`src/rtl/bcd_to_bin_seq_pkg.sv`:
```
// Shared types and constants for the sequential BCD-to-binary converter.
package bcd_pkg;

  localparam int NIBBLE_W = 4;
  localparam logic [NIBBLE_W-1:0] BCD_DIGIT_MAX = 4'd9;

  typedef enum logic [1:0] {
    IDLE = 2'd0,
    CONV = 2'd1,
    DONE = 2'd2
  } state_e;

endpackage

```
`src/rtl/bcd_to_bin_seq_if.sv`:
```
// Handshake bundle between the UI parameter editor, the converter and the parameter registers.
interface bcd_to_bin_seq_if #(
  parameter int DIGITS = 6,
  parameter int BIN_W  = 20
) ();
  import bcd_pkg::*;

  // Both sides use valid/ready: a transfer happens on a rising clock edge where
  // valid and ready are both high; the producer holds valid and data stable until
  // that edge, and ready never depends combinationally on valid.
  logic                  in_valid;
  logic                  in_ready;
  logic [4*DIGITS-1:0]   bcd_in;
  logic                  out_valid;
  logic                  out_ready;
  logic [BIN_W-1:0]      bin_out;
  logic                  digit_err;
  logic                  ovf;
  state_e                dbg_state;

  modport master (
    output in_valid, bcd_in, out_ready,
    input  in_ready, out_valid, bin_out, digit_err, ovf, dbg_state
  );

  modport slave (
    input  in_valid, bcd_in, out_ready,
    output in_ready, out_valid, bin_out, digit_err, ovf, dbg_state
  );

endinterface

```
`src/rtl/bcd_digit_mac10.sv`:
```
// One Horner step: acc*10 + digit using shifts and adds, with the digit clamped to 9.
module bcd_digit_mac10
  import bcd_pkg::*;
#(
  parameter int BIN_W = 20
) (
  input  logic [BIN_W-1:0]    acc_i,
  input  logic [NIBBLE_W-1:0] digit_i,
  output logic [BIN_W+3:0]    t_o,
  output logic                digit_bad_o
);

  logic [BIN_W+3:0]    acc_ext;
  logic [NIBBLE_W-1:0] digit_clamped;

  always_comb begin
    digit_bad_o   = (digit_i > BCD_DIGIT_MAX);
    digit_clamped = digit_bad_o ? BCD_DIGIT_MAX : digit_i;
    acc_ext       = {4'b0000, acc_i};
    // Four headroom bits hold acc*10+9 for any acc, so overflow is visible in t_o's top nibble.
    t_o           = (acc_ext << 3) + (acc_ext << 1) + {{BIN_W{1'b0}}, digit_clamped};
  end

endmodule

```
`src/rtl/bcd_to_bin_seq.sv`:
```
// Sequential packed-BCD to binary converter, one digit per clock, MSD first.
// Optional BCD_SAT_EN: saturate bin_out to all ones when the value overflows BIN_W.
module bcd_to_bin_seq
  import bcd_pkg::*;
#(
  parameter int DIGITS = 6,
  parameter int BIN_W  = 20
) (
  input  logic             clk,
  input  logic             rst,
  bcd_to_bin_seq_if.slave  bus
);

  localparam int CNT_W = (DIGITS > 1) ? $clog2(DIGITS) : 1;
  localparam logic [CNT_W-1:0] LAST_CNT = CNT_W'(DIGITS - 1);

  state_e                state_q, state_d;
  logic [4*DIGITS-1:0]   shreg_q, shreg_d;
  logic [BIN_W-1:0]      acc_q,   acc_d;
  logic [CNT_W-1:0]      cnt_q,   cnt_d;
  logic                  derr_q,  derr_d;
  logic                  ovf_q,   ovf_d;
  logic [BIN_W-1:0]      bin_q,   bin_d;

  logic [BIN_W+3:0]      mac_t;
  logic                  mac_digit_bad;
  logic                  step_ovf;

  bcd_digit_mac10 #(.BIN_W(BIN_W)) u_mac (
    .acc_i       (acc_q),
    .digit_i     (shreg_q[4*DIGITS-1 -: NIBBLE_W]),
    .t_o         (mac_t),
    .digit_bad_o (mac_digit_bad)
  );

  assign step_ovf = |mac_t[BIN_W+3:BIN_W];

  always_ff @(posedge clk or posedge rst) begin
    if (rst) begin
      state_q <= IDLE;
      shreg_q <= '0;
      acc_q   <= '0;
      cnt_q   <= '0;
      derr_q  <= 1'b0;
      ovf_q   <= 1'b0;
      bin_q   <= '0;
    end else begin
      state_q <= state_d;
      shreg_q <= shreg_d;
      acc_q   <= acc_d;
      cnt_q   <= cnt_d;
      derr_q  <= derr_d;
      ovf_q   <= ovf_d;
      bin_q   <= bin_d;
    end
  end

  always_comb begin
    state_d = state_q;
    shreg_d = shreg_q;
    acc_d   = acc_q;
    cnt_d   = cnt_q;
    derr_d  = derr_q;
    ovf_d   = ovf_q;
    bin_d   = bin_q;

    case (state_q)
      IDLE: begin
        if (bus.in_valid) begin
          shreg_d = bus.bcd_in;
          acc_d   = '0;
          cnt_d   = '0;
          derr_d  = 1'b0;
          ovf_d   = 1'b0;
          state_d = CONV;
        end
      end

      CONV: begin
        acc_d   = mac_t[BIN_W-1:0];
        shreg_d = shreg_q << NIBBLE_W;
        cnt_d   = cnt_q + CNT_W'(1);
        derr_d  = derr_q | mac_digit_bad;
        ovf_d   = ovf_q | step_ovf;
        if (cnt_q == LAST_CNT) begin
          // The result register only moves here, so it holds the last result in IDLE/CONV.
`ifdef BCD_SAT_EN
          bin_d = ovf_d ? {BIN_W{1'b1}} : mac_t[BIN_W-1:0];
`else
          bin_d = mac_t[BIN_W-1:0];
`endif
          state_d = DONE;
        end
      end

      DONE: begin
        if (bus.out_ready) begin
          state_d = IDLE;
        end
      end

      default: state_d = IDLE;
    endcase
  end

  assign bus.in_ready  = (state_q == IDLE);
  assign bus.out_valid = (state_q == DONE);
  assign bus.bin_out   = bin_q;
  assign bus.digit_err = derr_q;
  assign bus.ovf       = ovf_q;
  assign bus.dbg_state = state_q;

endmodule
```
`src/flat_wrapper.sv`:
```
// flat-port wrapper written by rule: the top's interface ports become plain ports
module bcd_to_bin_seq_flat import bcd_pkg::*;
#(
  parameter int DIGITS = 6,
  parameter int BIN_W  = 20
)
  (clk, rst, bus_in_valid, bus_bcd_in, bus_out_ready, bus_in_ready, bus_out_valid, bus_bin_out, bus_digit_err, bus_ovf, bus_dbg_state);
  bcd_to_bin_seq_if #(.DIGITS(DIGITS), .BIN_W(BIN_W)) bus_i ();
  input  logic clk;
  input  logic rst;
  input wire logic [$bits(bus_i.in_valid)-1:0] bus_in_valid;
  input wire logic [$bits(bus_i.bcd_in)-1:0] bus_bcd_in;
  input wire logic [$bits(bus_i.out_ready)-1:0] bus_out_ready;
  output wire logic [$bits(bus_i.in_ready)-1:0] bus_in_ready;
  output wire logic [$bits(bus_i.out_valid)-1:0] bus_out_valid;
  output wire logic [$bits(bus_i.bin_out)-1:0] bus_bin_out;
  output wire logic [$bits(bus_i.digit_err)-1:0] bus_digit_err;
  output wire logic [$bits(bus_i.ovf)-1:0] bus_ovf;
  output wire logic [$bits(bus_i.dbg_state)-1:0] bus_dbg_state;
  assign bus_i.in_valid = bus_in_valid;
  assign bus_i.bcd_in = bus_bcd_in;
  assign bus_i.out_ready = bus_out_ready;
  assign bus_in_ready = bus_i.in_ready;
  assign bus_out_valid = bus_i.out_valid;
  assign bus_bin_out = bus_i.bin_out;
  assign bus_digit_err = bus_i.digit_err;
  assign bus_ovf = bus_i.ovf;
  assign bus_dbg_state = bus_i.dbg_state;
  bcd_to_bin_seq #(.DIGITS(DIGITS), .BIN_W(BIN_W)) u_core (.clk(clk), .rst(rst), .bus(bus_i));
endmodule
```
`config.mk`:
```
export PLATFORM = ihp-sg13g2
export DESIGN_NAME = bcd_to_bin_seq_flat
export DESIGN_NICKNAME = d
export VERILOG_FILES = /design/src/rtl/bcd_to_bin_seq_pkg.sv /design/src/rtl/bcd_to_bin_seq_if.sv /design/src/rtl/bcd_digit_mac10.sv /design/src/rtl/bcd_to_bin_seq.sv /design/src/flat_wrapper.sv
export SDC_FILE = /design/constraint.sdc
export NUM_CORES = 1
export LEC_CHECK = 0
export BUFFER_PORTS_ARGS = -buffer_cell sg13g2_buf_4
export CORE_ASPECT_RATIO = 0.8
export CORE_MARGIN = 18
export CORE_UTILIZATION = 50
export CTS_BUF_LIST = sg13g2_buf_16
export CTS_CLUSTER_SIZE = 8
export DETAILED_ROUTE_END_ITERATION = 10
export PLACE_DENSITY = 0.69
export REMOVE_ABC_BUFFERS = 1
export SLEW_MARGIN = 20
export SYNTH_ARGS = -nofsm -noshare
export SYNTH_HDL_FRONTEND = slang
export SYNTH_SLANG_ARGS = --single-unit
```
`constraint.sdc`:
```
create_clock -name clk -period 4.9 [get_ports clk]
set_clock_uncertainty 0.15 [all_clocks]
set_input_delay 0.49 -clock clk [delete_from_list [all_inputs] [get_ports clk]]
set_output_delay 0.49 -clock clk [all_outputs]
set_load 0.005 [all_outputs]
```
Word level (Yosys, flattened, before mapping). Index checks and enable logic that the tools add are counted.

Bits in registers: 71. Latch bits: 0. Bits in writable memories: 0. Memory bits (read-only): 0. Input port bits: 28. Logic and storage cells: 39. Memories kept: 0.

$add $sub $neg: 3. Multiply operators: 0. Div/mod/pow operators: 0. Magnitude comparators: 1. Eq/ne operators: 6. Shifts and indexed selects: 0. Multiplexer cells: 14. Bitwise gates (word level): 2. Reductions and logical operators: 6.

Operator list (count): $pmux 24 s2 (1); $pmux 20 s2 (1); $add 23x21->24 (1); $add 24x4->24 (1); $mux 24 (1); $mux 20 (1); $mux 2 (3); $pmux 2 s3 (1); $pmux 3 s2 (1); $gt 4x4->1 const B (1); $mux 4 (1); $ne 2x2->1 const B (2); $pmux 1 s2 (2); $reduce_and 2->1 (2); $reduce_or 4->1 (1); $add 3x1->3 const B (1); $eq 3x3->1 const B (1); $mux 3 (1); $reduce_and 3->1 (1); $eq 2x1->1 const B (1); $eq 2x2->1 const B (1); $logic_not 2->1 (1); $ne 2x1->1 const B (1); $or 1x1->1 (2); 2 further kinds (2).

Logic depth before layout (Yosys ltp). Gate-level depths: netlist (run 1).

Word-level depth: 6. Gate-level depth with buffers: 15. Depth with buffers taken out: 11.

Cells and area by module. A second synthesis (run 1) with hierarchy kept.

Cell total of the unflattened synthesis: 685. Area total of the unflattened synthesis: 9683.8 µm².

By module, submodules not included: bcd_to_bin_seq (times used 1, cells each 270, area each 5534.8 µm²); bcd_digit_mac10 (times used 1, cells each 415, area each 4149.0 µm²).

Worst setup path after synthesis (run 1). Ideal clock, no wire load.

Kind: flip-flop to flip-flop. Start point: register u_core.acc_q[1]. End point: register u_core.acc_q[18]. Arrival time: 1.725 ns. Data required time: 4.632 ns. Path slack: 2.906 ns. Stages on the path, launching flop included: 14. Path through: dfrbpq_1 buf_16 o21ai_1 a21o_2 a21oi_2 and3_2 nor4_2 o21ai_1 buf_4 a22oi_1 and3_1 o21ai_1 or4_1 nand3_1.

Cells in the longest elaborated chain, start to end: 3.

RTL lines: start, declared (RTL line bcd_to_bin_seq.sv:19) `logic [BIN_W-1:0] acc_q, acc_d;`; start signal, assigned (RTL line bcd_to_bin_seq.sv:42) `acc_q <= '0;`; start signal, assigned (RTL line bcd_to_bin_seq.sv:50) `acc_q <= acc_d;`; $add 23x21->24 (RTL line bcd_digit_mac10.sv:21) `t_o = (acc_ext << 3) + (acc_ext << 1) + {{BIN_W{1'b0}}, digit_clamped};`; $add 24x4->24 (RTL line bcd_digit_mac10.sv:21); $pmux 20 s2 (RTL line bcd_to_bin_seq.sv:67) `case (state_q)`.

Every way passes these cells. A chain may end at the register's enable or synchronous reset.

Worst setup path in the final report (run 1).
Start point: register u_core.acc_q[2]. End point: register u_core.acc_q[18].

The elaborated chain is that of the path after synthesis.

==> results of run 1 <==
[Yosys cell counts (all sizes together), types with 11 or more instances]
master	n
buf	72
nor2b	29
a21oi	29
nor2	49
nand2	106
or2	11
a221oi	12
dfrbpq	71
nor3	22
inv	35
a21o	27
nand2b	17
nand3	12
xnor2	36
o21ai	111
a22oi	47
[kinds of logic after synthesis]
kind of cell           Yosys count
XOR/XNOR                        44
flip-flops                      71
buffers and inverters          107
AND/OR/NAND/NOR                292
multiplexers                     3
AO/OA/AOI/OAI                  226
[metrics by stage]
| step | hold slack, ps | setup slack (ps) |
|---|---|---|
| after floorplan | 113.0 | 2641 |
| after global placement | 123.4 | 2275 |
| after detailed placement | 129.5 | 2132 |
| after CTS | 135.3 | 2101 |
| after global routing | 148.7 | 1859 |
| final | 131.4 | 2042 |
[tightest hold or removal path, stage by stage, from the launching register on]
cell	delay [ps]
dfrbpq_1	170
nand2_1	40
o21ai_1	40
[report_power, final]
| group | switching, W | internal, W | total [W] |
|---|---|---|---|
| registers | 0.000144 | 0.00116 | 0.00131 |
| clock network | 0.000212 | 0.000505 | 0.000717 |
| logic | 0.00112 | 0.000738 | 0.00185 |
| total | 0.00147 | 0.00241 | 0.00388 |
[final timing paths]
kind	slack (ps)	start	endpoint	cells after the start
max	2040	u_core.acc_q[2]$_DFFE_PP0P_	u_core.acc_q[18]$_DFFE_PP0P_	14
min	130	u_core.shreg_q[11]$_DFFE_PP0P_	u_core.shreg_q[11]$_DFFE_PP0P_	2
max reg2reg	2040	u_core.acc_q[2]$_DFFE_PP0P_	u_core.acc_q[18]$_DFFE_PP0P_	14
min reg2reg	130	u_core.shreg_q[11]$_DFFE_PP0P_	u_core.shreg_q[11]$_DFFE_PP0P_	2
max in group asynchronous	3170	rst	u_core.acc_q[9]$_DFFE_PP0P_	6
min in group asynchronous	400	rst	u_core.bus.bin_out[17]$_DFFE_PP0P_	2
[cell type report]
| class | instances | share of cell area [%] |
|---|---|---|
| clock buffers | 17 | 6.751 |
| flip-flops and latches | 71 | 30.45 |
| repair buffers | 136 | 12.01 |
| inverters | 35 | 1.795 |
| multi-input cells | 565 | 48.56 |
| clock inverters | 9 | 0.4289 |
[routing by layer]
layer / share of wire, % / vias to the layer above / wire, um
Metal5: 0.037 / - / 8
Metal4: 4.4 / 2 / 969
Metal3: 45 / 210 / 9891
Metal2: 50 / 2625 / 10920
Metal1: - / 2769 / -
[registers in the layout, indices dropped and copies added (netlist names)]
name                  flops
u_core.shreg_q           24
u_core.acc_q             20
u_core.bus.bin_out       20
u_core.cnt_q              3
u_core.bus.dbg_state      2
u_core.bus.digit_err      1
u_core.bus.ovf            1
==> results.toml, run 1 <==
[outcome]
status = "finished, violations left"
failed_checks = "fanout limit"

[global_route]
grt_util_all_layers_pct = 9.217
antenna_found_initial = 0
grt.busiest_layer = "Metal2"
grt_start_max_net_pins = 17
grt_use_metal2_pct = 23.48
overflow = 0
metal3_usage_pct = 14.35
first_global_vias = 5573
grt.metal4_usage_pct = 0.2702
grt_pass1_wl_um = 34900

[timing]
drv_fanout = 1
hold_violations = 0
fin_crit_ps = 2858
maxSlewViolCount = 0
fin_crit_sh_pct = 58.34
rsz0062_at_grt = "false"
setup_tns_ps = 0
tightest_slew_ps = 405.3
maxSlewHeadroom_pct = 83.84
setup_viol = 0
fmax_mhz = 349.8

[yosys]
synth-seq-cells = 71
synthTopCellsByArea = "dfrbpq_1 (34%), o21ai_1 (9.8%), nand2_1 (7.4%)"
synth_top_area_share_pct = 33.98
synth_seq_area_share_pct = 33.98
syn_area_per_cell_um2 = 13.78
netlist_area_mm2 = 0.01024
syn_inst = 743
synth_comb_area_leader = "simple AND/OR/NAND/NOR gates"
synth_xor_area_share_pct = 6.239
synth_ff_type = "dfrbpq_1"
synthSimpleGateAreaFrac_pct = 24.78
synth_warnings = 1
synth_cell_type_count = 42
yosys-mux-area-fraction_pct = 0.5317
synth_compound_area_share_pct = 22.62
synth_area_leader_cell = "dfrbpq_1"

[power_and_ir_drop]
p_leak_nw = 599.4
peakVddDrop_mv = 5.166
p_total_w = 0.003879
power_density_mw_per_mm2 = 339.7

[flow_run]
maxCapViolations = 0

[setup_path]
startpoint_type = "flop"
critPathMaxStageDelay_ps = 320
path_delay_family = "simple AND/OR/NAND/NOR gates"
slowest_stage = "o21ai_1"
crit_chain = "buf_1, buf_1, buf_1, or3_1, a21o_1, o21ai_1, and3_2, nor4_2, o21ai_1, a21oi_1, and3_1, o21ai_1, or4_1, nand3_1"
crit_required_ps = 4840
path_class = "flop to flop"
critPathMaxFanout = 8
path_buf_inv = 3
cp_data_arrival_time_ps = 2800
end_kind = "flop"

[die]
initial_utilization_pct = 51.51
die-width_um = 196.0
core_mm2 = 0.01988
rows = 33
ios = 54
die_h_um = 164.0
tapCellCount = 0
dieArea_mm2 = 0.03214

[cells_and_area]
area_growth_pct = 11.55
num_antenna_cells = 0
layout_commonest_cell = "o21ai_1"
stdcell_count = 833
drive_gt1_share_pct = 10.68
final-seq-area_mm2 = 0.003478
fin_nets = 854
final_area_mm2 = 0.01142
fin_util_pct = 57.46
multi_input_area_mm2 = 0.005547
mostFrequentLayoutCells = "o21ai_1 (111), nand2_1 (105), buf_1 (83), dfrbpq_1 (71), buf_4 (53)"
nFillCells = 1108

[drt]
drt-vias-per-instance = 6.730
ant_nets = 0
drc = 0
drt_wl_total_um = 21790
dr.first_iter.drc_count = 483
drt-pass1-iter-count = 5
vias = 5606
detail_route.wl_per_cell_um = 26.16

[clocking]
cts_resized = 0
cts_root_buf = "buf_16"
ctsHoldBuffers = 0
tritoncts = "built"
cts_setup_buffers = 0
cts_buffers = 17
clock_sinks = 71
clock_latency_ps = 220
htreeDepth = 4
cts_buffer_depth = 2
path_clk_slew_ps = 30

[placed_design]
gp_congestion = 0.5142
io_buffers = 53
place_area_mm2 = 0.01060
placed_cells = 807
hpwl_um = 17070

[min_path]
hold_class = "flop to flop"
(Power assumes the default switching activity.)
==> run 2, diff against run 1 <==
- ABC_AREA: not set -> 1
- PLACE_DENSITY: 0.69 -> 0.72
- clock period: 4.9 -> 3 ns (I/O delays scaled with it)
==> run 2 against run 1 <==
Worst setup slack lost 1400 ps. Routed wire length shrank 39%. The run still ends with fanout limit unresolved. Non-clock buffer count shrank 52. Highest routed layer is now Metal4. Sequential share of layout area increased by 8.3 points. Synthesized cell count shrank 34%.
==> results.toml, run 2 <==
[outcome]
status = "finished, violations left"
failed_checks = "fanout limit"

[yosys]
synth-seq-cells = 71
synth_warnings = 1
synthTopCellsByCount = "dfrbpq_1 (71), nand2_1 (67), o21ai_1 (63), inv_1 (59), nor2_1 (40)"
synth_top_area_share_pct = 47.85
synth_area_leader_cell = "dfrbpq_1"
yosysMostFrequentCell = "dfrbpq_1"
synth_seq_area_share_pct = 47.85
synth_ff_type = "dfrbpq_1"
syn_area_per_cell_um2 = 14.93
synth_cell_type_count = 27
netlist_area_mm2 = 0.007268
syn_inst = 487
synthTopCellsByArea = "dfrbpq_1 (48%), o21ai_1 (7.9%), nand2_1 (6.7%)"

[drt]
drc = 0
drt-pass1-iter-count = 4
dr.first_iter.drc_count = 315
metal4WireLength_um = 329
wl_metal2_um = 6888
top_layer = "Metal4"
ant_nets = 0
drt-vias-per-instance = 5.907
vias = 3444
wl_metal3_um = 6179
drt_wl_total_um = 13400
detail_route.wl_per_cell_um = 22.98

[die]
rows = 28
die_h_um = 143.8
initial_utilization_pct = 51.10
tapCellCount = 0
die-width_um = 170.8
dieArea_mm2 = 0.02457
core_mm2 = 0.01422
ios = 54

[clocking]
path_clk_slew_ps = 20
cts_root_buf = "buf_16"
cts_buffer_depth = 2
cts_setup_buffers = 0
tritoncts = "built"
ctsHoldBuffers = 0
clock_sinks = 71
cts_resized = 0
clock_latency_ps = 210
cts_buffers = 17
htreeDepth = 4

[cells_and_area]
num_antenna_cells = 0
fin_nets = 604
drive_gt1_share_pct = 18.52
largest_reg_flops = 24
fin_util_pct = 63.09
area_growth_pct = 23.46
largest_register = "u_core.shreg_q"
layout_commonest_cell = "dfrbpq_1"
stdcell_count = 583
mostFrequentLayoutCells = "dfrbpq_1 (71), inv_1 (68), nand2_1 (67), o21ai_1 (63), buf_4 (53)"

[setup_path]
end_kind = "flop"
crit_required_ps = 2940
path_class = "flop to flop"
rr_startpoint = "u_core.shreg_q[23]$_DFFE_PP0P_"
startpoint_type = "flop"
critPathMaxFanout = 5
cp-startpoint = "u_core.shreg_q[23]$_DFFE_PP0P_"
cp_data_arrival_time_ps = 2270

[placed_design]
io_buffers = 53
gp_congestion = 0.5088
hpwl_um = 10400
placed_cells = 557

[timing]
rsz0062_at_grt = "false"
maxSlewViolCount = 0
tightest_slew_ps = 454.9
drv_fanout = 1
fmax_mhz = 429.9
fin_crit_sh_pct = 77.53
hold_violations = 0
setup_tns_ps = 0
setup_viol = 0
maxSlewHeadroom_pct = 81.86
fin_crit_ps = 2326

[global_route]
first_global_vias = 3659
antenna_found_initial = 0
grt_pass1_wl_um = 22300
grt_util_all_layers_pct = 8.048
overflow = 0
grt_start_max_net_pins = 17

[flow_run]
maxCapViolations = 0

[min_path]
hp-start = "bus_bcd_in[1]"
hold_class = "primary input to flop"
## run 2: cell count changes in the layout (fill, tap and decap cells not counted), sizes merged, moves of 14 or more
cell / change
inv: +27
a22oi: -47
a21o: -22
xnor2: -15
o21ai: -48
nor3: -18
nor2b: -14
buf: -52
## run 2: metrics by stage
stage               setup slack [ps]  hold slack, ps  cell area, um^2
CTS                            710.7           90.21             8974
detailed placement             737.2           134.9             8154
global placement               806.6           125.1             8154
finish                         674.1           104.7             8974
floorplan                      840.4           111.0             7160
global route                   458.9           91.89             8974
## run 2: final timing paths
path	endpoint	slack, ps	cells after the start
max	u_core.bus.ovf$_DFFE_PP0P_	670	27
max in group asynchronous	u_core.bus.ovf$_DFFE_PP0P_	1760	5
min in group asynchronous	u_core.bus.bin_out[11]$_DFFE_PP0P_	260	2
min	u_core.shreg_q[1]$_DFFE_PP0P_	100	3
min reg2reg	u_core.bus.bin_out[13]$_DFFE_PP0P_	140	2
max reg2reg	u_core.bus.ovf$_DFFE_PP0P_	670	27
## run 2: routing by layer
layer   track usage, %  vias to the layer above
Metal4          0.2295                        0
Metal1               -                     1829
Metal5               0                        -
Metal2           19.83                     1550
Metal3           13.00                       65
## run 2: final cells by class
| class | instances | area [um^2] |
|---|---|---|
| Clock inverter | 9 | 48.99 |
| Sequential cell | 71 | 3478 |
| Multi-Input combinational cell | 340 | 3328 |
| Inverter | 62 | 353.8 |
| Timing Repair Buffer | 84 | 994.3 |
| Clock buffer | 17 | 771.1 |
| Fill cell | 738 | 5251 |
## run 2: cell families (layout without fill, tap and decap cells)
kind of cell | Yosys count | in the layout | synth area share (%)
buffers and inverters | 76 | 172 | 6.365
and+or+nand+nor | 183 | 183 | 21.27
AOI/OAI and AO/OA | 117 | 117 | 16.43
muxes | 2 | 2 | 0.4993
xor gates and xnor gates | 38 | 38 | 7.589
DFF | 71 | 71 | 47.85
## run 2: worst max-delay path: stages, from the launching register on
cell,delay [ps]
dfrbpq_1,280
inv_8,50
nand2_2,40
nand3_1,100
nand2_2,60
xor2_1,120
nor2b_2,160
nand2_2,60
nand2_2,50
nand2_2,60
nand2_2,40
nand3_1,90
nand2_2,60
nand2_2,50
nand2_2,50
nand2_2,50
nand2_2,40
nand2_2,50
nand2_2,40
nand3_1,90
nand2_2,70
nand3_1,120
nand2_2,70
nand2_2,50
nand2_2,30
nand3_1,80
nand2_1,50
nand2_2,50
Power of run 2 is left out: the tool's default activity adds up to more than one toggle a clock period on the data nets, which glitch-free logic cannot reach.
==> run 3, diff against run 2 <==
- PLACE_DENSITY: 0.72 -> 0.75
- clock period: 3 -> 2.1 ns (I/O delays scaled with it)
==> run 3 against run 2 <==
The run ends with fanout limit, setup timing unresolved. Core utilization grew 4.1 points. Worst setup slack lost 880 ps. Cell count grew 11%. Final area grew 6.4%. First-iteration DRC count shrank 23%. Global-route usage grew 0.91 points. Critical path type unchanged. Critical endpoint is now u_core.bus.bin_out[16]$_DFFE_PP0P_. Highest routed layer is now Metal5.
==> results.toml, run 3 (same netlist as run 2, synthesis figures left out) <==
[clocking]
cts_root_buf = "buf_16"
clock_latency_ps = 220
cts_buffer_depth = 2
path_clk_slew_ps = 20
clock_sinks = 71
htreeDepth = 4
tritoncts = "built"
cts_buffers = 17

[setup_path]
path_class = "flop to flop"
critPathMaxFanout = 5
slowest_stage = "dfrbpq_2"
path_delay_family = "simple AND/OR/NAND/NOR gates"
end_kind = "flop"
path_buf_inv = 7
cp_data_arrival_time_ps = 2240
cp_common_cell = "nand2_2"
crit_required_ps = 2040
critPathMaxStageDelay_ps = 230
cp.depth = 28
startpoint_type = "flop"
rr_startpoint = "u_core.shreg_q[23]$_DFFE_PP0P_"
r2r_slack_ps = -200
reg2reg_to = "u_core.bus.bin_out[16]$_DFFE_PP0P_"
reg2reg_depth = 28

[drt]
drt_wl_total_um = 15080
drc = 0
metal4WireLength_um = 851
drt-pass1-iter-count = 4
drt-vias-per-instance = 5.918
vias = 3847
dr.first_iter.drc_count = 243
wl_metal2_um = 7740
wl_metal3_um = 6450
detail_route.wl_per_cell_um = 23.19
ant_nets = 0

[min_path]
holdPathEnd = "u_core.shreg_q[1]$_DFFE_PP0P_"
whs_path_depth = 3
hp-start = "bus_bcd_in[1]"
hold_class = "primary input to flop"

[die]
tapCellCount = 0
core_mm2 = 0.01422
dieArea_mm2 = 0.02457
rows = 28
die_h_um = 143.8
initial_utilization_pct = 51.10
die-width_um = 170.8
ios = 54

[timing]
fin_crit_ps = 2303
fmax_mhz = 434.1
fin_crit_sh_pct = 109.7
drv_fanout = 1
tightest_slew_ps = 305.8
setup_viol = 12
finalWorstSetupSlack_ps = -203.5
hold_violations = 0
maxSlewViolCount = 0
rsz0062_at_grt = "true"
maxSlewHeadroom_pct = 87.80

[placed_design]
io_buffers = 53
hpwl_um = 10810
placed_cells = 583
gp_congestion = 0.5066

[global_route]
grt_start_max_net_pins = 17
grt_pass1_wl_um = 24880
antenna_found_initial = 0
grt_util_all_layers_pct = 8.961
overflow = 0
first_global_vias = 4019

[cells_and_area]
layout_commonest_cell = "buf_1"
largest_reg_flops = 24
stdcell_count = 650
area_growth_pct = 31.40
fin_nets = 671
num_antenna_cells = 0
drive_gt1_share_pct = 20.15
largest_register = "u_core.shreg_q"
mostFrequentLayoutCells = "buf_1 (88), dfrbpq_1 (68), inv_1 (67), o21ai_1 (63), nand2_1 (60)"

[outcome]
status = "finished, violations left"
failed_checks = "fanout limit, setup timing"

[flow_run]
maxCapViolations = 0
run 3: area by class of cell:
cell class,count,area (um^2)
Fill cell,654,4674
Sequential cell,71,3484
Multi-Input combinational cell,340,3373
Timing Repair Buffer,151,1519
Clock buffer,17,771.1
Inverter,62,355.6
Clock inverter,9,48.99
run 3: per-layer routing:
layer	share of wire [%]	global-route usage, %
Metal3	43	13.69
Metal4	5.6	1.052
Metal5	0.22	0
Metal2	51	22.34
run 3: worst min-delay path, stage by stage:
cell and delay (ps):
buf_4 60, nand2_1 30, o21ai_1 40
run 3: worst max-delay path by stage:
stage / start / end / slack [ps]
6_report: u_core.shreg_q[23]$_DFFE_PP0P_ / u_core.bus.bin_out[16]$_DFFE_PP0P_ / -200
5_1_grt: u_core.shreg_q[23]$_DFFE_PP0P_ / u_core.bus.ovf$_DFFE_PP0P_ / -400
4_1_cts: u_core.shreg_q[23]$_DFFE_PP0P_ / u_core.bus.ovf$_DFFE_PP0P_ / -80
3_5_place_dp: u_core.shreg_q[23]$_DFFE_PP0P_ / u_core.bus.ovf$_DFFE_PP0P_ / -130
3_3_place_gp: u_core.shreg_q[23]$_DFFE_PP0P_ / u_core.bus.ovf$_DFFE_PP0P_ / -10
2_1_floorplan: u_core.bus.dbg_state[0]$_DFFE_PP0P_ / u_core.bus.bin_out[10]$_DFFE_PP0P_ / -60
run 3: repair_timing:
action / CTS / global route
pin swaps: 5 / 15
hold endpoints to repair: 2 / 0
endpoints found under the setup margin: 9 / 21
resized for setup: 6 / 16
hold buffers: 2 / 0
setup buffers: 49 / 16
run 3: through the flow:
| stage | setup slack [ps] | setup TNS (ps) | utilization, % | hold slack [ps] | instance area, um^2 |
|---|---|---|---|---|---|
| 6_report | -203.5 | -1508 | 67.14 | 21.23 | 9551 |
| 5_1_grt | -395.7 | -3539 | 67.14 | 16.13 | 9551 |
| 4_1_cts | -75.03 | -365.0 | 67.24 | 1.221 | 9566 |
| 3_5_place_dp | -129.7 | -331.2 | 58.65 | 130.4 | 8343 |
| 3_3_place_gp | -14.62 | -14.62 | 58.65 | 122.9 | 8343 |
| 2_1_floorplan | -59.64 | -1153 | - | 111.0 | 7160 |
Power of run 3 is left out for the same reason.
